**src/rtl/mult_hilo_pkg.sv**
```systemverilog
// Shared types and defaults for the multiply HI/LO sequencer.
// Holds the FSM state encoding, the HI/LO read-select encoding and default sizes.
package mult_hilo_pkg;

    localparam int DEF_DATA_WIDTH     = 32;
    localparam int DEF_TIMEOUT_CYCLES = 64;

    typedef enum logic [1:0] {
        ST_IDLE  = 2'd0,
        ST_ISSUE = 2'd1,
        ST_WAIT  = 2'd2,
        ST_DONE  = 2'd3
    } state_e;

    typedef enum logic [1:0] {
        SEL_NONE = 2'd0,
        SEL_HI   = 2'd1,
        SEL_LO   = 2'd2
    } rd_sel_e;

    // HI wins when both reads are requested.
    function automatic rd_sel_e rd_sel(input logic mfhi, input logic mflo);
        rd_sel_e s;
        s = SEL_NONE;
        if (mfhi)
            s = SEL_HI;
        else if (mflo)
            s = SEL_LO;
        return s;
    endfunction

endpackage

```
**src/rtl/hilo_regs.sv**
```systemverilog
// HI/LO register pair: move-to writes, product load and read mux.
// Ports: clk_i/rst_i (sync, active-high), we_hi_i/we_lo_i + wr_data_i,
//        load_i + product_i (2W), sel_i read select, rd_data_o.
module hilo_regs
    import mult_hilo_pkg::*;
#(
    parameter int DATA_WIDTH = DEF_DATA_WIDTH
) (
    input  logic                    clk_i,
    input  logic                    rst_i,
    input  logic                    we_hi_i,
    input  logic                    we_lo_i,
    input  logic [DATA_WIDTH-1:0]   wr_data_i,
    input  logic                    load_i,
    input  logic [2*DATA_WIDTH-1:0] product_i,
    input  rd_sel_e                 sel_i,
    output logic [DATA_WIDTH-1:0]   rd_data_o
);

    logic [DATA_WIDTH-1:0] hi_q, hi_d;
    logic [DATA_WIDTH-1:0] lo_q, lo_d;

    // Product load and moves are never enabled together (moves only in IDLE).
    always_comb begin
        hi_d = hi_q;
        lo_d = lo_q;
        if (load_i) begin
            hi_d = product_i[2*DATA_WIDTH-1:DATA_WIDTH];
            lo_d = product_i[DATA_WIDTH-1:0];
        end else begin
            if (we_hi_i)
                hi_d = wr_data_i;
            if (we_lo_i)
                lo_d = wr_data_i;
        end
    end

    always_ff @(posedge clk_i) begin
        if (rst_i) begin
            hi_q <= '0;
            lo_q <= '0;
        end else begin
            hi_q <= hi_d;
            lo_q <= lo_d;
        end
    end

    always_comb begin
        rd_data_o = '0;
        unique case (sel_i)
            SEL_HI:  rd_data_o = hi_q;
            SEL_LO:  rd_data_o = lo_q;
            default: rd_data_o = '0;
        endcase
    end

endmodule

```
**src/rtl/mult_hilo_ctrl.sv**
```systemverilog
// Sequencer between datapath control and the multiplier; owns HI/LO.
// Ports: CLK/RST, req+op_a/op_b, busy/done/stall/err, mul_* multiplier link,
//        mfhi/mflo/mthi/mtlo + wr_data/rd_data. Optional: MUL_TIMEOUT_EN.
module mult_hilo_ctrl
    import mult_hilo_pkg::*;
#(
    parameter int DATA_WIDTH     = DEF_DATA_WIDTH,
    parameter int TIMEOUT_CYCLES = DEF_TIMEOUT_CYCLES
) (
    input  logic                    CLK,
    input  logic                    RST,
    input  logic                    req,
    input  logic [DATA_WIDTH-1:0]   op_a,
    input  logic [DATA_WIDTH-1:0]   op_b,
    output logic                    busy,
    output logic                    done,
    output logic                    mul_start,
    output logic [DATA_WIDTH-1:0]   mul_op1,
    output logic [DATA_WIDTH-1:0]   mul_op2,
    input  logic [2*DATA_WIDTH-1:0] mul_result,
    input  logic                    mul_valid,
    input  logic                    mfhi,
    input  logic                    mflo,
    input  logic                    mthi,
    input  logic                    mtlo,
    input  logic [DATA_WIDTH-1:0]   wr_data,
    output logic [DATA_WIDTH-1:0]   rd_data,
    output logic                    stall,
    output logic                    err
);

    state_e                state_q, state_d;
    logic [DATA_WIDTH-1:0] opa_q, opa_d;
    logic [DATA_WIDTH-1:0] opb_q, opb_d;
    logic                  load;

`ifdef MUL_TIMEOUT_EN
    localparam int CW = $clog2(TIMEOUT_CYCLES + 1);
    logic [CW-1:0] cnt_q, cnt_d;
    logic          err_q, err_d;
`else
    logic unused_timeout;
    assign unused_timeout = (TIMEOUT_CYCLES != 0);
`endif

    always_comb begin
        state_d   = state_q;
        opa_d     = opa_q;
        opb_d     = opb_q;
        mul_start = 1'b0;
        done      = 1'b0;
        load      = 1'b0;
`ifdef MUL_TIMEOUT_EN
        cnt_d     = cnt_q;
        err_d     = err_q;
`endif
        unique case (state_q)
            ST_IDLE: begin
                if (req) begin
                    opa_d   = op_a;
                    opb_d   = op_b;
                    state_d = ST_ISSUE;
                end
            end
            ST_ISSUE: begin
                mul_start = 1'b1;
                state_d   = ST_WAIT;
`ifdef MUL_TIMEOUT_EN
                cnt_d     = '0;
`endif
            end
            ST_WAIT: begin
                if (mul_valid) begin
                    load    = 1'b1;
                    state_d = ST_DONE;
                end
`ifdef MUL_TIMEOUT_EN
                // Last allowed WAIT cycle without valid: abandon the multiply.
                else if (cnt_q == CW'(TIMEOUT_CYCLES - 1)) begin
                    err_d   = 1'b1;
                    state_d = ST_IDLE;
                end else begin
                    cnt_d = cnt_q + CW'(1);
                end
`endif
            end
            ST_DONE: begin
                done    = 1'b1;
                state_d = ST_IDLE;
            end
            default: state_d = ST_IDLE;
        endcase
    end

    always_ff @(posedge CLK) begin
        if (RST) begin
            state_q <= ST_IDLE;
            opa_q   <= '0;
            opb_q   <= '0;
        end else begin
            state_q <= state_d;
            opa_q   <= opa_d;
            opb_q   <= opb_d;
        end
    end

`ifdef MUL_TIMEOUT_EN
    always_ff @(posedge CLK) begin
        if (RST) begin
            cnt_q <= '0;
            err_q <= 1'b0;
        end else begin
            cnt_q <= cnt_d;
            err_q <= err_d;
        end
    end
    assign err = err_q;
`else
    assign err = 1'b0;
`endif

    assign busy    = (state_q != ST_IDLE);
    assign stall   = (mfhi | mflo | mthi | mtlo) & busy;
    assign mul_op1 = opa_q;
    assign mul_op2 = opb_q;

    hilo_regs #(
        .DATA_WIDTH(DATA_WIDTH)
    ) u_hilo (
        .clk_i     (CLK),
        .rst_i     (RST),
        .we_hi_i   (mthi & ~busy),
        .we_lo_i   (mtlo & ~busy),
        .wr_data_i (wr_data),
        .load_i    (load),
        .product_i (mul_result),
        .sel_i     (rd_sel(mfhi, mflo)),
        .rd_data_o (rd_data)
    );

endmodule

```
**config.mk**
```make
export PLATFORM = asap7
export DESIGN_NAME = mult_hilo_ctrl
export DESIGN_NICKNAME = d
export VERILOG_FILES = /design/src/rtl/mult_hilo_pkg.sv /design/src/rtl/hilo_regs.sv /design/src/rtl/mult_hilo_ctrl.sv
export SDC_FILE = /design/constraint.sdc
export NUM_CORES = 1
export LEC_CHECK = 0
export BUFFER_PORTS_ARGS = -buffer_cell BUFx2_ASAP7_75t_R
export CAP_MARGIN = 20
export CORE_ASPECT_RATIO = 1.1
export CORE_MARGIN = 1.2
export CORE_UTILIZATION = 43
export CORNER = TC
export DETAILED_ROUTE_END_ITERATION = 10
export HOLD_SLACK_MARGIN = 12.0
export PLACE_DENSITY = 0.71
export SLEW_MARGIN = 20
export SYNTH_ARGS = -nofsm -noshare
export SYNTH_HDL_FRONTEND = slang
export SYNTH_SLANG_ARGS = --single-unit
```
**constraint.sdc**
```tcl
# times in ps, capacitances in fF
create_clock -name CLK -period 227 [get_ports CLK]
set_input_delay 0 -clock CLK [delete_from_list [all_inputs] [get_ports CLK]]
set_output_delay 0 -clock CLK [all_outputs]
set_load 2 [all_outputs]
```
**asap7_excerpts/config.mk**
```make
# From asap7/config.mk (excerpt)
# The design's config.mk overrides what is set with ?=.
export DONT_USE_CELLS          = *x1p*_ASAP7* *xp*_ASAP7*
export DONT_USE_CELLS          += SDF* ICG*
export IO_PLACER_H             ?= M4
export IO_PLACER_V             ?= M5
export MIN_ROUTING_LAYER       ?= M2
export MIN_CLK_ROUTING_LAYER   ?= M4
export MAX_ROUTING_LAYER       ?= M7
```
**asap7_excerpts/tech.lef**
```lef
# From asap7/lef/asap7_tech_1x_201209.lef (excerpt)
LAYER M2
  TYPE ROUTING ;
  DIRECTION HORIZONTAL ;
  WIDTH 0.018 ;
  PITCH 0.045 0.036 ;
END M2
LAYER M3
  TYPE ROUTING ;
  DIRECTION VERTICAL ;
  PITCH 0.036 ;
  WIDTH 0.018 ;
END M3
LAYER M4
  TYPE ROUTING ;
  DIRECTION HORIZONTAL ;
  PITCH 0.048 ;
  WIDTH 0.024 ;
END M4
LAYER M5
  TYPE ROUTING ;
  DIRECTION VERTICAL ;
  PITCH 0.048 ;
  WIDTH 0.024 ;
END M5
LAYER M6
  TYPE ROUTING ;
  DIRECTION HORIZONTAL ;
  PITCH 0.064 ;
  WIDTH 0.032 ;
END M6
LAYER M7
  TYPE ROUTING ;
  DIRECTION VERTICAL ;
  PITCH 0.064 ;
  WIDTH 0.032 ;
  TYPE ROUTING ;
  DIRECTION VERTICAL ;
END M7
# From asap7/lef/asap7sc7p5t_28_R_1x_220121a.lef (excerpt)
SITE asap7sc7p5t
  CLASS CORE ;
  SIZE 0.054 BY 0.270 ;
END asap7sc7p5t
```
**asap7_excerpts/setRC.tcl**
```tcl
# From asap7/setRC.tcl (excerpt)
# kohm/um and fF/um, for estimates until the routed wires are extracted.
set_layer_rc -layer M2 -resistance 4.62311E-02 -capacitance 1.84542E-01
set_layer_rc -layer M3 -resistance 3.63251E-02 -capacitance 1.53955E-01
set_layer_rc -layer M4 -resistance 2.03083E-02 -capacitance 1.89434E-01
set_layer_rc -layer M5 -resistance 1.93005E-02 -capacitance 1.71593E-01
set_layer_rc -layer M6 -resistance 1.18619E-02 -capacitance 1.76146E-01
set_layer_rc -layer M7 -resistance 1.25311E-02 -capacitance 1.47030E-01
set_wire_rc -signal -resistance 3.23151E-02 -capacitance 1.73323E-01
set_wire_rc -clock -resistance 5.13971E-02 -capacitance 1.44549E-01
```
**asap7_excerpts/cells.lib**
```liberty
/* Excerpt of the cell library that the flow read, with its values unchanged. It holds, for a
   selection of cell families, the type with the most total area after synthesis of run 1. It also
   covers part of the worst setup path after layout of run 1. Some of that path's arcs have their
   delay table, with only the index points near the path's slews and loads. Of an arc's conditions,
   only those that set its delay on the path are kept. All files have the units and conditions of
   the first. Other cells, attributes and tables are omitted. */
/* asap7/lib/NLDM/asap7sc7p5t_AO_RVT_TT_nldm_211120.lib.gz */
library (asap7sc7p5t_AO_RVT_TT_nldm_211120) {
  delay_model : table_lookup;
  capacitive_load_unit (1,ff);
  leakage_power_unit : "1pW";
  time_unit : "1ps";
  voltage_unit : "1V";
  input_threshold_pct_fall : 50;
  input_threshold_pct_rise : 50;
  nom_temperature : 25;
  nom_voltage : 0.7;
  output_threshold_pct_fall : 50;
  output_threshold_pct_rise : 50;
  slew_lower_threshold_pct_fall : 10;
  slew_lower_threshold_pct_rise : 10;
  slew_upper_threshold_pct_fall : 90;
  slew_upper_threshold_pct_rise : 90;
  operating_conditions (PVT_0P7V_25C) {
    process : 1;
    temperature : 25;
    voltage : 0.7;
  }
  cell (AO32x1_ASAP7_75t_R) {
    area : 0.11664;
    leakage_power () {
      value : 118.948;
    }
    pin (Y) {
      direction : output;
      function : "(A1 * A2 * A3) + (B1 * B2)";
    }
    pin (A1) {
      direction : input;
      capacitance : 0.502399;
    }
    pin (A2) {
      direction : input;
      capacitance : 0.416872;
    }
    pin (A3) {
      direction : input;
      capacitance : 0.465327;
    }
    pin (B1) {
      direction : input;
      capacitance : 0.443051;
    }
    pin (B2) {
      direction : input;
      capacitance : 0.401133;
    }
  }
}
/* asap7/lib/NLDM/asap7sc7p5t_INVBUF_RVT_TT_nldm_220122.lib.gz */
library (asap7sc7p5t_INVBUF_RVT_TT_nldm_211120) {
  lu_table_template (delay_template_7x7_x1) {
    variable_1 : input_net_transition;
    variable_2 : total_output_net_capacitance;
  }
  cell (BUFx3_ASAP7_75t_R) {
    area : 0.08748;
    pin (Y) {
      direction : output;
      function : "A";
      timing () {
        related_pin : "A";
        timing_sense : positive_unate;
        timing_type : combinational;
        cell_fall (delay_template_7x7_x1) {
          index_1 ("40, 80");
          index_2 ("1.44, 2.88, 5.76");
          values ( \
            "28.2286, 30.5576, 34.4179", \
            "36.802, 39.3076, 43.3931" \
          );
        }
      }
    }
    pin (A) {
      direction : input;
      capacitance : 0.62959;
    }
  }
  cell (BUFx6f_ASAP7_75t_R) {
    area : 0.1458;
    pin (Y) {
      direction : output;
      function : "A";
      timing () {
        related_pin : "A";
        timing_sense : positive_unate;
        timing_type : combinational;
        cell_rise (delay_template_7x7_x1) {
          index_1 ("20, 40");
          index_2 ("5.76, 11.52, 23.04, 46.08");
          values ( \
            "22.1322, 26.3731, 34.3126, 49.7557", \
            "27.1907, 31.4782, 39.4574, 54.9336" \
          );
        }
      }
    }
    pin (A) {
      direction : input;
      capacitance : 1.20287;
    }
  }
}
/* asap7/lib/NLDM/asap7sc7p5t_OA_RVT_TT_nldm_211120.lib.gz */
library (asap7sc7p5t_OA_RVT_TT_nldm_211120) {
  lu_table_template (delay_template_7x7_x1) {
    variable_1 : input_net_transition;
    variable_2 : total_output_net_capacitance;
  }
  cell (OA211x2_ASAP7_75t_R) {
    area : 0.11664;
    leakage_power () {
      value : 158.446;
    }
    pin (Y) {
      direction : output;
      function : "(A1 * B * C) + (A2 * B * C)";
      timing () {
        related_pin : "B";
        timing_sense : positive_unate;
        timing_type : combinational;
        when : "(A1 * A2 * C)";
        cell_fall (delay_template_7x7_x1) {
          index_1 ("10, 20, 40");
          index_2 ("1.44, 2.88");
          values ( \
            "36.8354, 40.8781", \
            "40.1358, 44.159", \
            "47.7278, 51.6978" \
          );
        }
      }
    }
    pin (A1) {
      direction : input;
      capacitance : 0.488092;
    }
    pin (A2) {
      direction : input;
      capacitance : 0.516908;
    }
    pin (B) {
      direction : input;
      capacitance : 0.393812;
    }
    pin (C) {
      direction : input;
      capacitance : 0.404454;
    }
  }
}
/* asap7/lib/NLDM/asap7sc7p5t_SEQ_RVT_TT_nldm_220123.lib */
library (asap7sc7p5t_SEQ_RVT_TT_nldm_220123) {
  lu_table_template (delay_template_7x7) {
    variable_1 : input_net_transition;
    variable_2 : total_output_net_capacitance;
  }
  cell (DFFHQNx1_ASAP7_75t_R) {
    area : 0.2916;
    leakage_power () {
      value : 229.737;
    }
    pin (QN) {
      direction : output;
      function : "IQN";
    }
    pin (CLK) {
      direction : input;
      capacitance : 0.474736;
    }
    pin (D) {
      direction : input;
      capacitance : 0.558822;
    }
    ff (IQN,IQNN) {
      clocked_on : "CLK";
      next_state : "!D";
    }
  }
  cell (DFFHQNx2_ASAP7_75t_R) {
    area : 0.30618;
    pin (QN) {
      direction : output;
      function : "IQN";
      timing () {
        related_pin : "CLK";
        timing_sense : non_unate;
        timing_type : rising_edge;
        cell_fall (delay_template_7x7) {
          index_1 ("10, 20");
          index_2 ("5.76, 11.52");
          values ( \
            "74.138, 87.8668", \
            "77.445, 91.1746" \
          );
        }
      }
    }
    pin (CLK) {
      direction : input;
      capacitance : 0.474859;
    }
    pin (D) {
      direction : input;
      capacitance : 0.559029;
    }
    ff (IQN,IQNN) {
      clocked_on : "CLK";
      next_state : "!D";
    }
  }
}
/* asap7/lib/NLDM/asap7sc7p5t_SIMPLE_RVT_TT_nldm_211120.lib.gz */
library (asap7sc7p5t_SIMPLE_RVT_TT_nldm_211120) {
  lu_table_template (delay_template_7x7_x1) {
    variable_1 : input_net_transition;
    variable_2 : total_output_net_capacitance;
  }
  cell (NAND2x1_ASAP7_75t_R) {
    area : 0.08748;
    pin (Y) {
      direction : output;
      function : "(!A) + (!B)";
      timing () {
        related_pin : "B";
        timing_sense : negative_unate;
        timing_type : combinational;
        cell_fall (delay_template_7x7_x1) {
          index_1 ("20, 40, 80");
          index_2 ("0.72, 1.44");
          values ( \
            "10.2158, 13.1088", \
            "12.9037, 16.8992", \
            "15.9811, 21.3879" \
          );
        }
      }
    }
    pin (A) {
      direction : input;
      capacitance : 0.990183;
    }
    pin (B) {
      direction : input;
      capacitance : 0.990331;
    }
  }
  cell (NAND3x2_ASAP7_75t_R) {
    area : 0.2916;
    pin (Y) {
      direction : output;
      function : "(!A) + (!B) + (!C)";
      timing () {
        related_pin : "A";
        timing_sense : negative_unate;
        timing_type : combinational;
        cell_rise (delay_template_7x7_x1) {
          index_1 ("10, 20");
          index_2 ("2.88, 5.76");
          values ( \
            "14.8976, 20.9829", \
            "18.3944, 24.4955" \
          );
        }
      }
    }
    pin (A) {
      direction : input;
      capacitance : 2.64384;
    }
    pin (B) {
      direction : input;
      capacitance : 2.58437;
    }
    pin (C) {
      direction : input;
      capacitance : 2.38467;
    }
  }
  cell (OR4x1_ASAP7_75t_R) {
    area : 0.10206;
    leakage_power () {
      value : 88.8269;
    }
    pin (Y) {
      direction : output;
      function : "(A) + (B) + (C) + (D)";
    }
    pin (A) {
      direction : input;
      capacitance : 0.596175;
    }
    pin (B) {
      direction : input;
      capacitance : 0.551855;
    }
    pin (C) {
      direction : input;
      capacitance : 0.547777;
    }
    pin (D) {
      direction : input;
      capacitance : 0.567232;
    }
  }
}
```
# --- Yosys cells after proc, flatten, opt, wreduce, memory -nomap -nowiden ---
# Cells that the tools add are included.
word_totals:
  register_bits: 130
  output_inout_bits: 101
  inputBits: 168
op_classes:
  bitwise: 7
  eq_ne: 7
  n_reduce_logical: 6
  n_mux: 14
ops:
  columns: ["operator", "n"]
  rows:
  - ["32-bit two-way mux", 4]
  - ["32-bit one-hot mux with 2 select lines", 1]
  - ["2-bit two-way mux", 4]
  - ["2-bit one-hot mux with 4 select lines", 1]
  - ["2-bit equality test, second input constant", 3]
  - ["2-bit nonzero test", 3]
  - ["2-bit by 1-bit equality test with 1-bit output, second input constant", 2]
  - ["1-bit two-way mux", 4]
  - ["2-bit inequality test, second input constant", 2]
  - ["2-bit AND reduction", 2]
  - ["1-bit bitwise AND", 3]
  - ["1-bit bitwise OR", 3]
  - ["2-bit logical NOT", 1]
  - ["1-bit inverter", 1]

# --- Depth between registers and ports, before layout ---
# Gate-level depths: netlist of run 1.
depth:
  ltp_word: 5
  mapped_depth: 6
  depth_no_buf: 3

# --- Cells and area by module ---
# A second synthesis of run 1 with hierarchy kept.
unflattened:
  hier_cells: 762
  area_unflattened_um2: 97.424
modules_own_cells:
  columns: ["module", "cells_each", "n_inst", "area_each_um2", "seq_area_each_um2"]
  rows:
  - ["hilo_regs", 461, 1, 57.241, 18.662]
  - ["mult_hilo_ctrl", 301, 1, 40.182, 19.246]

# --- Least setup slack after synthesis of run 1 ---
# Ideal clock, no wire load.
synth_path:
  path_kind: "register to register"
  startpoint: "register state_q[1]"
  endpoint: "register u_hilo.hi_q[10]"
  path_stages_with_launch: 7
  setup_ps: 20.1
  arrival_ps: 191.6
  synth_period_minus_slack_ps: 211.7
  path_buffers: 3
  required_ps: 206.9
  slack_ps: 15.3
  cell_sequence: "DFFHQNx1 > BUFx6f > AND3x1 > BUFx6f > BUFx4f > AO32x1 > OA211x2"
synth_via:
  elab_chain_cells: 4
  elab_cells_between_ends: 7
  classes_between: "eq/ne: 1; mux: 2; bitwise: 2; reduce/logical: 2"
synth_rtl:
  columns: ["item", "line", "rtl"]
  rows:
  - ["from (decl)", "mult_hilo_ctrl.sv:32", "state_e state_q, state_d;"]
  - ["from (signal assigned)", "mult_hilo_ctrl.sv:101", "state_q <= state_d;"]
  - ["2-bit nonzero test", "mult_hilo_ctrl.sv:122", "assign busy = (state_q != ST_IDLE);"]
  - ["1-bit inverter", "mult_hilo_ctrl.sv:132", ".we_hi_i (mthi & ~busy),"]
  - ["1-bit bitwise AND", "mult_hilo_ctrl.sv:132", null]
  - ["2-bit nonzero test (no line)", null, null]
  - ["to (signal assigned)", "hilo_regs.sv:43", "hi_q <= hi_d;"]
  - ["to (decl)", "hilo_regs.sv:20", "logic [DATA_WIDTH-1:0] hi_q, hi_d;"]
# Several ways; a longest one is shown, not always the timed one.
# A chain may end at the register's enable or synchronous reset.

# --- Worst setup path after layout of run 1 ---
layout_path:
  startpoint: "register state_q[0]"
  endpoint: "register opb_q[17], in the netlist mul_op2[17]"
layout_via:
  elab_chain_cells: 2
layout_rtl:
  columns: ["item", "line", "rtl"]
  rows:
  - ["2-bit logical NOT", "mult_hilo_ctrl.sv:57", "unique case (state_q)"]
  - ["2-bit AND reduction (no line)", null, null]
  - ["to (signal assigned)", "mult_hilo_ctrl.sv:103", "opb_q <= opb_d;"]
  - ["to (decl)", "mult_hilo_ctrl.sv:34", "logic [DATA_WIDTH-1:0] opb_q, opb_d;"]
# Every way passes these cells.

# --- The excerpt's cells in the synthesized netlist of run 1 ---
synth_cell_usage:
  columns: ["lib_cell", "n", "area_um2"]
  rows:
  - ["DFFHQNx1", 130, 37.908]
  - ["OA211x2", 128, 14.930]
  - ["AO32x1", 64, 7.465]
  - ["OR4x1", 65, 6.634]
  - ["NAND2x1", 65, 5.686]
  - ["BUFx6f", 13, 1.895]
  - ["BUFx3", 8, 0.700]
  - ["other types (13)", 284, 22.147]
  - ["total", 757, 97.365]

# --- Cell delays on the worst setup path of the routed design of run 1 ---
# Loads are pin plus wire capacitance. Wire resistance can move a delay away from a plain table lookup.
layout_launch:
  path_kind: "register to register"
  launch_clock_arrival_ps: 82.8
layout_arcs:
  columns: ["lib_cell", "pins", "edge_in_out", "wire_delay_in_ps", "in_slew_ps", "output_load_fF", "arc_delay_ps", "t_out_ps"]
  rows:
  - ["DFFHQNx2", "CLK->QN", "rise->fall", 0.0, 15.7, 7.48, 79.7, 162.6]
  - ["BUFx3", "A->Y", "fall->fall", 0.4, 48.1, 2.74, 32.0, 195.0]
  - ["NAND3x2", "A->Y", "fall->rise", 0.2, 12.3, 3.81, 17.6, 212.8]
  - ["BUFx6f", "A->Y", "rise->rise", 0.1, 29.7, 15.76, 30.0, 242.9]
  - ["BUFx6f", "A->Y", "rise->rise", 4.0, 32.2, 11.54, 29.2, 276.0]
  - ["NAND2x1", "B->Y", "rise->fall", 0.9, 22.4, 0.82, 10.9, 287.9]
  - ["OA211x2", "B->Y", "fall->fall", 0.1, 12.2, 1.65, 38.1, 326.0]
layout_capture:
  arrival_ps: 326.3
  required_ps: 301.3
  slack_ps: -25.0

==> impl_metrics.sql, run 1 <==
INSERT INTO impl_metrics (metric_group, metric, value, unit) VALUES
('power', 'max-vdd-ir-drop', '6090', 'uV'),
('timing', 'worst_slew_margin_rel', '48.3', '%'),
('global_route', 'vias_in_the_first_global_route', '9252', ''),
('min_path', 'worst_hold_path_type', 'input port to register', ''),
('timing', 'finalHoldWorstSlack', '-30.3', 'ps'),
('final_layout', 'diodes', '0', ''),
('die', 'die_area', '304', 'um^2'),
('die', 'core_region_area', '219', 'um^2'),
('timing', 'worst_slack', '-25.0', 'ps'),
('synthesis', 'synth.cell_area', '97.4', 'um^2'),
('timing', 'hold_viol', '27', ''),
('min_path', 'holdCritStartpoint', 'mul_result[3]', ''),
('run_status', 'failed_checks', 'negative hold slack, negative setup slack', ''),
('clock_network', 'clkSlewWorstSetupHoldPaths', '16', 'ps'),
('detailed_routing', 'viasPerCell', '7.11', ''),
('power', 'power.sequential.fraction', '35.8', '%'),
('timing', 'timing.final.setup_violations', '115', ''),
('die', 'die-height', '18.2', 'um'),
('final_layout', 'p_r_area_growth_vs_syn', '72.4', '%'),
('power', 'power.switching', '713', 'uW'),
('place', 'finalWeightedCongestion', '0.584', ''),
('setup_path', 'r2r-start', 'state_q[0]', ''),
('clock_network', 'clock_sink_count', '130', ''),
('timing', 'timing_max_transition_violations_final', '0', ''),
('setup_path', 'setup.worst_path.end_class', 'register', ''),
('power', 'p_leak', '0.157', 'uW'),
('clock_network', 'cts_tree', 'done', ''),
('synthesis', 'synth.cells.most_frequent', '130 x DFFHQNx1, 128 x OA211x2, 69 x INVx1', ''),
('detailed_routing', 'm3RoutedLength', '2170', 'um'),
('run_status', 'status', 'finished with violations', ''),
('timing', 'achievable-frequency', '3.97', 'GHz'),
('global_route', 'globalRouteTotalUtil', '12.2', '%'),
('synthesis', 'synthMostInstantiatedCell', 'DFFHQNx1', ''),
('die', 'fp-row-count', '57', ''),
('clock_network', 'root_buffer_master', 'BUFx4', ''),
('final_layout', 'share_of_cells_above_drive_strength_1', '66.7', '%'),
('die', 'die_wd', '16.7', 'um'),
('place', 'port-buffer-count', '267', ''),
('place', 'place.detailed.hpwl', '1940', 'um'),
('place', 'placed_area', '117', 'um^2'),
('detailed_routing', 'drc_errors', '0', ''),
('detailed_routing', 'dr_wl_m4', '505', 'um'),
('global_route', 'grt_pass1_wl', '4730', 'um'),
('detailed_routing', 'wl_per_cell', '2.47', 'um'),
('clock_network', 'cts_buffers', '17', ''),
('place', 'dp.cells', '1084', ''),
('detailed_routing', 'drt-initial-drc-count', '311', ''),
('synthesis', 'synth-async-reset-ratio', '0', '%'),
('synthesis', 'yosysWarningCount', '1', ''),
('setup_path', 'timing.critical_path.fanout_max', '13', ''),
('setup_path', 'critical_path.startpoint_type', 'register', ''),
('setup_path', 'cp_startpoint', 'state_q[0]', ''),
('detailed_routing', 'route.antenna.remaining_nets', '0', ''),
('setup_path', 'cp_common_cell', 'BUFx6f', ''),
('setup_path', 'rr_endpoint', 'mul_op2[17]', ''),
('global_route', 'grt_max_degree', '65', ''),
('synthesis', 'synth_fp_nets', '925', ''),
('synthesis', 'yosysTopAreaCellShare', '38.9', '%'),
('final_layout', 'final_design_area_no_fill', '168', 'um^2'),
('clock_network', 'clock_path_buffers', '2', ''),
('clock_network', 'clock_tree.htree_level_count', '4', ''),
('global_route', 'grt.overflow.total', '0', ''),
('setup_path', 'critPathSlowestCell', 'DFFHQNx2', ''),
('power', 'p_int', '1620', 'uW'),
('synthesis', 'synth-main-ff-cell', 'DFFHQNx1', ''),
('detailed_routing', 'route.vias.total', '11832', ''),
('setup_path', 'worst-setup-path-type', 'register to register', ''),
('flow_run', 'drv.max_cap_violation_count', '0', ''),
('power', 'power_switching_share', '30.5', '%'),
('final_layout', 'finish.net_count', '1708', ''),
('timing', 'worst_pin_slew', '166', 'ps');
==> metal layers <==
layer	up-vias	global-route usage, %
M1	4325	-
M2	6039	25.5
M3	1199	24.9
M4	263	4.44
M5	4	4.70
M6	2	0
M7	-	0
==> worst max-delay path, delay by kind of cell, from the launching register on <==
kind                   cells  cell delay [ps]
AND/OR/NAND/NOR            2               29
AO/OA/AOI/OAI              1               38
buffers and inverters      3               91
flip-flops                 1               80
==> per-stage QoR <==
| step | power [uW] | TNS [ps] |
|---|---|---|
| after floorplan | 1200 | 0 |
| after global placement | 1340 | 0 |
| after detailed placement | 1340 | -1.30 |
| after CTS | 2180 | -1088 |
| after global routing | 2380 | -2356 |
| final | 2340 | -1989 |
==> flip-flops by register name, indices dropped and copies added (netlist names) <==
register	cells
u_hilo.hi_q	32
u_hilo.lo_q	32
mul_op1	32
state_q	2
mul_op2	32
==> cells by family after synthesis <==
family	Yosys count	share of synthesized area [%]
simple gates	234	22.1
compound gates	226	27.1
buf+inv	166	11.9
flops	130	38.9
other cells	1	0.0449
==> power by group through the flow <==
stage	logic (uW)	clock network [uW]	registers, uW
after CTS	603	746	832
after global placement	490	0	852
final	753	747	837
after global routing	777	766	839
after floorplan	359	0	845
after detailed placement	493	0	852
==> final cells by class <==
| class | count | area [um^2] |
|---|---|---|
| clock buffer | 19 | 4.24 |
| clock inverter | 11 | 1.53 |
| fill | 871 | 51.5 |
| inverter | 70 | 3.18 |
| multi-input combinational | 460 | 48.5 |
| sequential | 130 | 37.9 |
| tap | 114 | 3.32 |
| tie | 1 | 0.0437 |
| timing repair buffer | 860 | 69.2 |
==> how the worst max path moves through the flow <==
stage                            to  depth (start not counted)
floorplan           u_hilo.hi_q[10]                          6
global placement         mul_op1[4]                          6
detailed placement   u_hilo.lo_q[5]                          5
CTS                 u_hilo.hi_q[18]                          6
global route            mul_op2[17]                          6
finish                  mul_op2[17]                          6
==> placed cells by master, fill, tap and decap left out <==
| cell type | instances |
|---|---|
| BUFx2 | 769 |
| OA211x2 | 128 |
| NAND2x1 | 64 |
| AND2x2 | 2 |
| NOR2x2 | 3 |
| BUFx16f | 3 |
| NAND3x2 | 1 |
| BUFx4f | 3 |
| BUFx3 | 35 |
| AO32x1 | 64 |
| TIELOx1 | 1 |
| DFFHQNx2 | 2 |
| OR4x1 | 65 |
| INVx6 | 4 |
| CKINVDCx5p33 | 2 |
| BUFx8 | 1 |
| AOI21x1 | 1 |
| INVx5 | 3 |
| INVx2 | 2 |
| AND2x4 | 1 |
| BUFx10 | 16 |
| NAND2x2 | 1 |
| BUFx24 | 3 |
| AND3x4 | 2 |
| BUFx4 | 5 |
| NOR2x1 | 62 |
| INVx1 | 66 |
| OA21x2 | 1 |
| OAI21x1 | 32 |
| OR3x1 | 33 |
| BUFx6f | 33 |
| BUFx12f | 11 |
| INVx3 | 4 |
| DFFHQNx1 | 128 |
==> timing repair <==
action	CTS	global route
setup buffers	11	20
resized for setup	56	16
pin swaps	65	39
endpoints found under the hold margin	130	129
gates cloned	9	6
setup endpoints to repair	61	130
hold buffers	228	278
(Power assumes the default switching activity.)
==> run 2: changes to the inputs <==
Settings changed: CORE_UTILIZATION 43 to 52, PLACE_DENSITY 0.71 to 0.83, TNS_END_PERCENT set to 50.
==> impl_metrics.sql, run 2 (synthesis gave the netlist of run 1 again) <==
INSERT INTO impl_metrics (metric_group, metric, value, unit) VALUES
('run_status', 'status', 'finished with violations', ''),
('run_status', 'failed_checks', 'negative hold slack, negative setup slack', ''),
('die', 'die_area', '259', 'um^2'),
('setup_path', 'path_depth', '8', ''),
('timing', 'achievable-frequency', '3.83', 'GHz'),
('final_layout', 'post_layout_nonfiller_instances', '1656', ''),
('place', 'place_ws', '-3.82', 'ps'),
('detailed_routing', 'wl_per_cell', '2.85', 'um'),
('setup_path', 'cp_data_required_time', '303', 'ps'),
('die', 'die-height', '16.8', 'um'),
('setup_path', 'setup.worst_path.end_class', 'register', ''),
('final_layout', 'finish.net_count', '1707', ''),
('die', 'floorplan.initialDensity', '53.5', '%'),
('timing', 'finalCriticalPeriod', '261', 'ps'),
('min_path', 'worst_hold_path_type', 'input port to register', ''),
('setup_path', 'worst_path_largest_cell_delay', '61', 'ps'),
('flow_run', 'drv.max_cap_violation_count', '0', ''),
('clock_network', 'insertion_delay', '84', 'ps'),
('detailed_routing', 'viasPerCell', '7.73', ''),
('place', 'placed_area', '116', 'um^2'),
('timing', 'timing_max_transition_violations_final', '0', ''),
('clock_network', 'root_buffer_master', 'BUFx4', ''),
('power', 'max-vdd-ir-drop', '6950', 'uV'),
('power', 'combinational_power_share', '32.0', '%'),
('setup_path', 'rr_worst_depth', '8', ''),
('clock_network', 'cts_tree', 'done', ''),
('detailed_routing', 'route.vias.total', '12802', ''),
('place', 'port-buffer-count', '267', ''),
('setup_path', 'worst-setup-path-type', 'register to register', ''),
('power', 'p_leak', '0.162', 'uW'),
('die', 'fp-row-count', '52', ''),
('setup_path', 'r2r-start', 'state_q[0]', ''),
('detailed_routing', 'm3RoutedLength', '2380', 'um'),
('clock_network', 'clock_sink_count', '130', ''),
('timing', 'final_min_period_over_clock_period', '115', '%'),
('power', 'power.sequential.fraction', '33.9', '%'),
('timing', 'hold_viol', '2', ''),
('setup_path', 'cp_common_cell', 'BUFx3', ''),
('setup_path', 'critPathTopFamily', 'buffers and inverters', ''),
('clock_network', 'clkSlewWorstSetupHoldPaths', '16', 'ps'),
('detailed_routing', 'drc_errors', '0', ''),
('final_layout', 'final_design_area_no_fill', '170', 'um^2'),
('final_layout', 'p_r_area_growth_vs_syn', '74.7', '%'),
('place', 'dp.cells', '1076', ''),
('global_route', 'grt_max_degree', '66', ''),
('setup_path', 'r2r_setup_slack', '-34', 'ps'),
('detailed_routing', 'dr_wl_m4', '705', 'um'),
('place', 'place.detailed.hpwl', '1840', 'um'),
('place', 'finalWeightedCongestion', '0.580', ''),
('min_path', 'hold_path_end', 'u_hilo.hi_q[13]', ''),
('setup_path', 'timing.critical_path.fanout_max', '11', ''),
('clock_network', 'cts_buffers', '17', ''),
('die', 'top_level_ports', '269', ''),
('power', 'power.switching', '756', 'uW'),
('power', 'p_int', '1730', 'uW'),
('global_route', 'vias_in_the_first_global_route', '9388', ''),
('setup_path', 'path_cells', 'BUFx3 -> BUFx6f -> INVx5 -> BUFx12f -> BUFx3 -> OR4x1 -> BUFx2 -> OA211x2', ''),
('detailed_routing', 'drt-initial-drc-count', '497', ''),
('clock_network', 'clock_tree.htree_level_count', '4', ''),
('global_route', 'grt_pass1_wl', '4660', 'um'),
('detailed_routing', 'route.antenna.remaining_nets', '0', ''),
('power', 'power_switching_share', '30.5', '%'),
('timing', 'timing.clock.skew', '5.94', 'ps'),
('final_layout', 'share_of_cells_above_drive_strength_1', '67.3', '%'),
('detailed_routing', 'finalWirelength', '4720', 'um'),
('final_layout', 'diodes', '0', ''),
('setup_path', 'critPathBufInv', '6', ''),
('global_route', 'grt.overflow.total', '0', ''),
('die', 'die_wd', '15.4', 'um'),
('power', 'powerDensity', '14600', 'mW/mm^2'),
('setup_path', 'critical_path.startpoint_type', 'register', ''),
('clock_network', 'clock_path_buffers', '2', ''),
('timing', 'worst_slack', '-34.3', 'ps'),
('setup_path', 'worstPathArrival', '337', 'ps'),
('timing', 'timing.final.setup_violations', '132', ''),
('timing', 'unrepaired_setup_endpoints_after_global_routing', 'true', ''),
('detailed_routing', 'detail_route.first_pass.iterations', '4', ''),
('min_path', 'holdCritStartpoint', 'mul_result[45]', ''),
('die', 'core_region_area', '182', 'um^2'),
('timing', 'worst_pin_slew', '101', 'ps'),
('detailed_routing', 'wl_m2', '1140', 'um'),
('final_layout', 'final_cell_mix', '766 x BUFx2, 128 x OA211x2, 128 x DFFHQNx1', ''),
('min_path', 'holdPathStages', '5', ''),
('power', 'clkPwrFrac', '34.1', '%'),
('global_route', 'globalRouteTotalUtil', '13.8', '%'),
('setup_path', 'critPathSlowestCell', 'DFFHQNx2', ''),
('timing', 'worst_slew_margin_rel', '68.3', '%'),
('final_layout', 'mostFrequentLayoutCell', 'BUFx2', ''),
('setup_path', 'rr_endpoint', 'u_hilo.lo_q[7]', ''),
('timing', 'finalHoldWorstSlack', '-1.30', 'ps'),
('timing', 'finalSetupTns', '-2494', 'ps');
==> run 2: cell count changes in the layout (fill, tap and decap cells not counted), sizes merged <==
cell  delta
INV      -1
BUF      +2
==> run 2: final cells by class <==
cell class | count | area, um^2
sequential | 130 | 37.9
fill | 451 | 11.9
clock inverter | 10 | 1.36
multi-input combinational | 460 | 48.9
timing repair buffer | 859 | 70.3
tap | 104 | 3.03
tie | 1 | 0.0437
inverter | 70 | 3.24
clock buffer | 22 | 5.19
==> run 2: timing repair <==
action,in CTS,in global routing
setup buffers,10,20
endpoints found under the hold margin,130,129
cloned,4,13
hold buffers,225,277
pin swaps,1,54
endpoints found under the setup margin,54,95
gates resized for setup,38,95
==> run 2: worst min-delay path, cell delays in order <==
cell	delay (ps)
BUFx2	13
BUFx2	16
BUFx2	17
OR4x1	15
OA211x2	22
==> run 2: power by group through the flow <==
stage          clock (uW)  combinational, uW  sequential [uW]
4_1_cts               827                584              832
5_1_grt               859                810              844
3_5_place_dp            0                486              852
2_1_floorplan           0                359              845
3_3_place_gp            0                483              851
6_report              845                794              842
==> run 2: worst max-delay path by stage <==
stage	to	start
2_1_floorplan	u_hilo.hi_q[10]	state_q[1]
3_3_place_gp	u_hilo.hi_q[9]	state_q[0]
3_5_place_dp	u_hilo.hi_q[8]	state_q[0]
4_1_cts	stall	state_q[1]
5_1_grt	u_hilo.lo_q[7]	state_q[0]
6_report	u_hilo.lo_q[7]	state_q[0]
==> run 2: per-stage QoR <==
stage                     hold WS (ps)  util [%]  total power [uW]
after CTS                        -41.8      78.1              2240
after global placement            11.8      64.0              1330
after global routing             -2.59      93.5              2510
after detailed placement          11.9      64.0              1340
final                            -1.30      93.5              2480
after floorplan                  -5.29         -              1200
==> run 2: metal layers <==
| metal | share of wire (%) | global-route usage (%) |
|---|---|---|
| M4 | 15 | 4.17 |
| M2 | 24 | 27.8 |
| M5 | 10 | 6.14 |
| M3 | 50 | 29.2 |
| M6 | 0.042 | 0 |
| M7 | 0.021 | 0 |
==> run 3: changes to the inputs <==
Settings changed: BUFFER_PORTS_ARGS -buffer_cell BUFx2_ASAP7_75t_R to unset, CORE_UTILIZATION 52 to 55, DONT_BUFFER_PORTS set to 1, PLACE_DENSITY 0.83 to 0.73.
==> impl_metrics.sql, run 3 (synthesis gave the netlist of run 1 again) <==
INSERT INTO impl_metrics (metric_group, metric, value, unit) VALUES
('detailed_routing', 'detail_route.first_pass.iterations', '5', ''),
('setup_path', 'worst-setup-path-type', 'register to output pin', ''),
('place', 'dp.cells', '814', ''),
('detailed_routing', 'route.vias.total', '10134', ''),
('place', 'place.detailed.hpwl', '1750', 'um'),
('timing', 'finalCriticalPeriod', '248', 'ps'),
('final_layout', 'post_layout_nonfiller_instances', '1263', ''),
('die', 'floorplan.initialDensity', '56.0', '%'),
('detailed_routing', 'm3RoutedLength', '1750', 'um'),
('detailed_routing', 'drt-initial-drc-count', '435', ''),
('global_route', 'globalRouteTotalUtil', '13.8', '%'),
('setup_path', 'rr_worst_depth', '5', ''),
('timing', 'timing.clock.skew', '6.13', 'ps'),
('place', 'place_ws', '3.62', 'ps'),
('clock_network', 'cts_buffers', '17', ''),
('timing', 'final_min_period_over_clock_period', '109', '%'),
('run_status', 'status', 'finished with violations', ''),
('global_route', 'grt.overflow.total', '0', ''),
('global_route', 'grt_pass1_wl', '4340', 'um'),
('detailed_routing', 'viasPerCell', '8.02', ''),
('clock_network', 'clkSlewWorstSetupHoldPaths', '16', 'ps'),
('die', 'die_wd', '15.1', 'um'),
('clock_network', 'clock_path_buffers', '2', ''),
('power', 'max-vdd-ir-drop', '5650', 'uV'),
('final_layout', 'p_r_area_growth_vs_syn', '43.5', '%'),
('timing', 'worst_slack', '-20.8', 'ps'),
('final_layout', 'post-route-util', '80.3', '%'),
('timing', 'timing.final.setup_violations', '131', ''),
('timing', 'worst_slew_margin_rel', '32.3', '%'),
('clock_network', 'insertion_delay', '85', 'ps'),
('power', 'p_leak', '0.128', 'uW'),
('min_path', 'hold_path_end', 'u_hilo.hi_q[20]', ''),
('detailed_routing', 'finalWirelength', '3480', 'um'),
('timing', 'hold_viol', '126', ''),
('clock_network', 'root_buffer_master', 'BUFx4', ''),
('die', 'fp-row-count', '51', ''),
('detailed_routing', 'wl_m2', '983', 'um'),
('die', 'top_level_ports', '269', ''),
('die', 'core_region_area', '174', 'um^2'),
('setup_path', 'setup.worst_path.end_class', 'output pin', ''),
('timing', 'finalHoldWorstSlack', '-33.4', 'ps'),
('clock_network', 'clock_tree.htree_level_count', '4', ''),
('final_layout', 'share_of_cells_above_drive_strength_1', '56.3', '%'),
('die', 'die_area', '247', 'um^2'),
('setup_path', 'r2r_setup_slack', '-18', 'ps'),
('flow_run', 'drv.max_cap_violation_count', '0', ''),
('min_path', 'holdCritStartpoint', 'wr_data[20]', ''),
('timing', 'timing_max_transition_violations_final', '0', ''),
('setup_path', 'critical_path.startpoint_type', 'register', ''),
('global_route', 'grt_max_degree', '77', ''),
('global_route', 'vias_in_the_first_global_route', '8076', ''),
('setup_path', 'rr_endpoint', 'u_hilo.lo_q[4]', ''),
('final_layout', 'final_cell_mix', '389 x BUFx2, 128 x OA211x2, 128 x DFFHQNx1', ''),
('place', 'finalWeightedCongestion', '0.596', ''),
('place', 'port-buffer-count', '0', ''),
('clock_network', 'clock_sink_count', '130', ''),
('min_path', 'holdPathStages', '3', ''),
('detailed_routing', 'dr_wl_m4', '516', 'um'),
('run_status', 'failed_checks', 'negative hold slack, negative setup slack', ''),
('final_layout', 'finish.net_count', '1316', ''),
('setup_path', 'worstPathArrival', '248', 'ps'),
('timing', 'unrepaired_setup_endpoints_after_global_routing', 'true', ''),
('final_layout', 'diodes', '0', ''),
('detailed_routing', 'wl_per_cell', '2.76', 'um'),
('power', 'powerDensity', '16200', 'mW/mm^2'),
('clock_network', 'cts_tree', 'done', ''),
('setup_path', 'r2r-start', 'state_q[1]', ''),
('setup_path', 'cp_data_required_time', '227', 'ps'),
('min_path', 'worst_hold_path_type', 'input port to register', ''),
('setup_path', 'timing.critical_path.fanout_max', '31', ''),
('place', 'placed_area', '97.7', 'um^2'),
('timing', 'achievable-frequency', '4.04', 'GHz'),
('detailed_routing', 'route.antenna.remaining_nets', '0', ''),
('timing', 'worst_pin_slew', '217', 'ps'),
('die', 'die-height', '16.4', 'um'),
('detailed_routing', 'drc_errors', '0', ''),
('final_layout', 'mostFrequentLayoutCell', 'BUFx2', ''),
('final_layout', 'final_design_area_no_fill', '140', 'um^2');
-- run 3: cell count changes in the layout (fill, tap and decap cells not counted), sizes merged --
cell,before,now
BUF,881,490
CKINVDC,2,1
INV,78,79
-- run 3: report_power, final --
group	internal (uW)	switching, uW	leakage, uW
Clock	487	323	0.00877
Sequential	779	59.5	0.0294
Combinational	320	289	0.0898
-- run 3: final cells by class --
type,instances,area [um^2]
flip-flops and latches,130,37.9
well taps,102,2.97
tie cells,1,0.0437
fillers,624,34.3
clock inverters,10,1.20
clock buffers,22,4.96
multi-input cells,460,49.1
repair buffers,468,40.3
inverters,70,3.19
-- run 3: per-stage QoR --
stage	power, uW	setup TNS, ps	hold WS, ps
floorplan	1200	0	-5.29
global placement	1230	0	-6.99
detailed placement	1240	0	-7.08
CTS	2130	-259	-54.9
global route	2300	-2041	-38.9
finish	2260	-1479	-33.4
-- run 3: worst max path at each step --
| stage | to | cells after the start | startpoint | slack (ps) |
|---|---|---|---|---|
| finish | stall | 3 | state_q[1] | -21 |
| global route | stall | 3 | state_q[1] | -25 |
| CTS | mul_start | 5 | state_q[0] | -10 |
| detailed placement | u_hilo.hi_q[27] | 4 | state_q[1] | 4 |
| global placement | u_hilo.lo_q[22] | 4 | state_q[1] | 8 |
| floorplan | u_hilo.hi_q[10] | 6 | state_q[1] | 15 |
-- run 3: per-layer routing --
layer | GRT usage (%) | share of wire, %
M3 | 27.5 | 50
M4 | 6.03 | 15
M7 | 0 | 0
M2 | 27.5 | 28
M6 | 0 | 0
M5 | 6.38 | 6.7
-- run 3: critical path, cell delays in order (launching register included) --
cell	delay, ps
DFFHQNx2	70
BUFx12f	27
NAND2x2	27
AND2x4	23
-- run 3: timing repair --
item                                   in CTS  in global routing
setup buffers                               6                  5
setup endpoints to repair                   6                127
cloned                                     12                  6
endpoints found under the hold margin     130                129
hold buffers                              175                213
gates resized for setup                    70                 32
pin swaps                                   1                 16
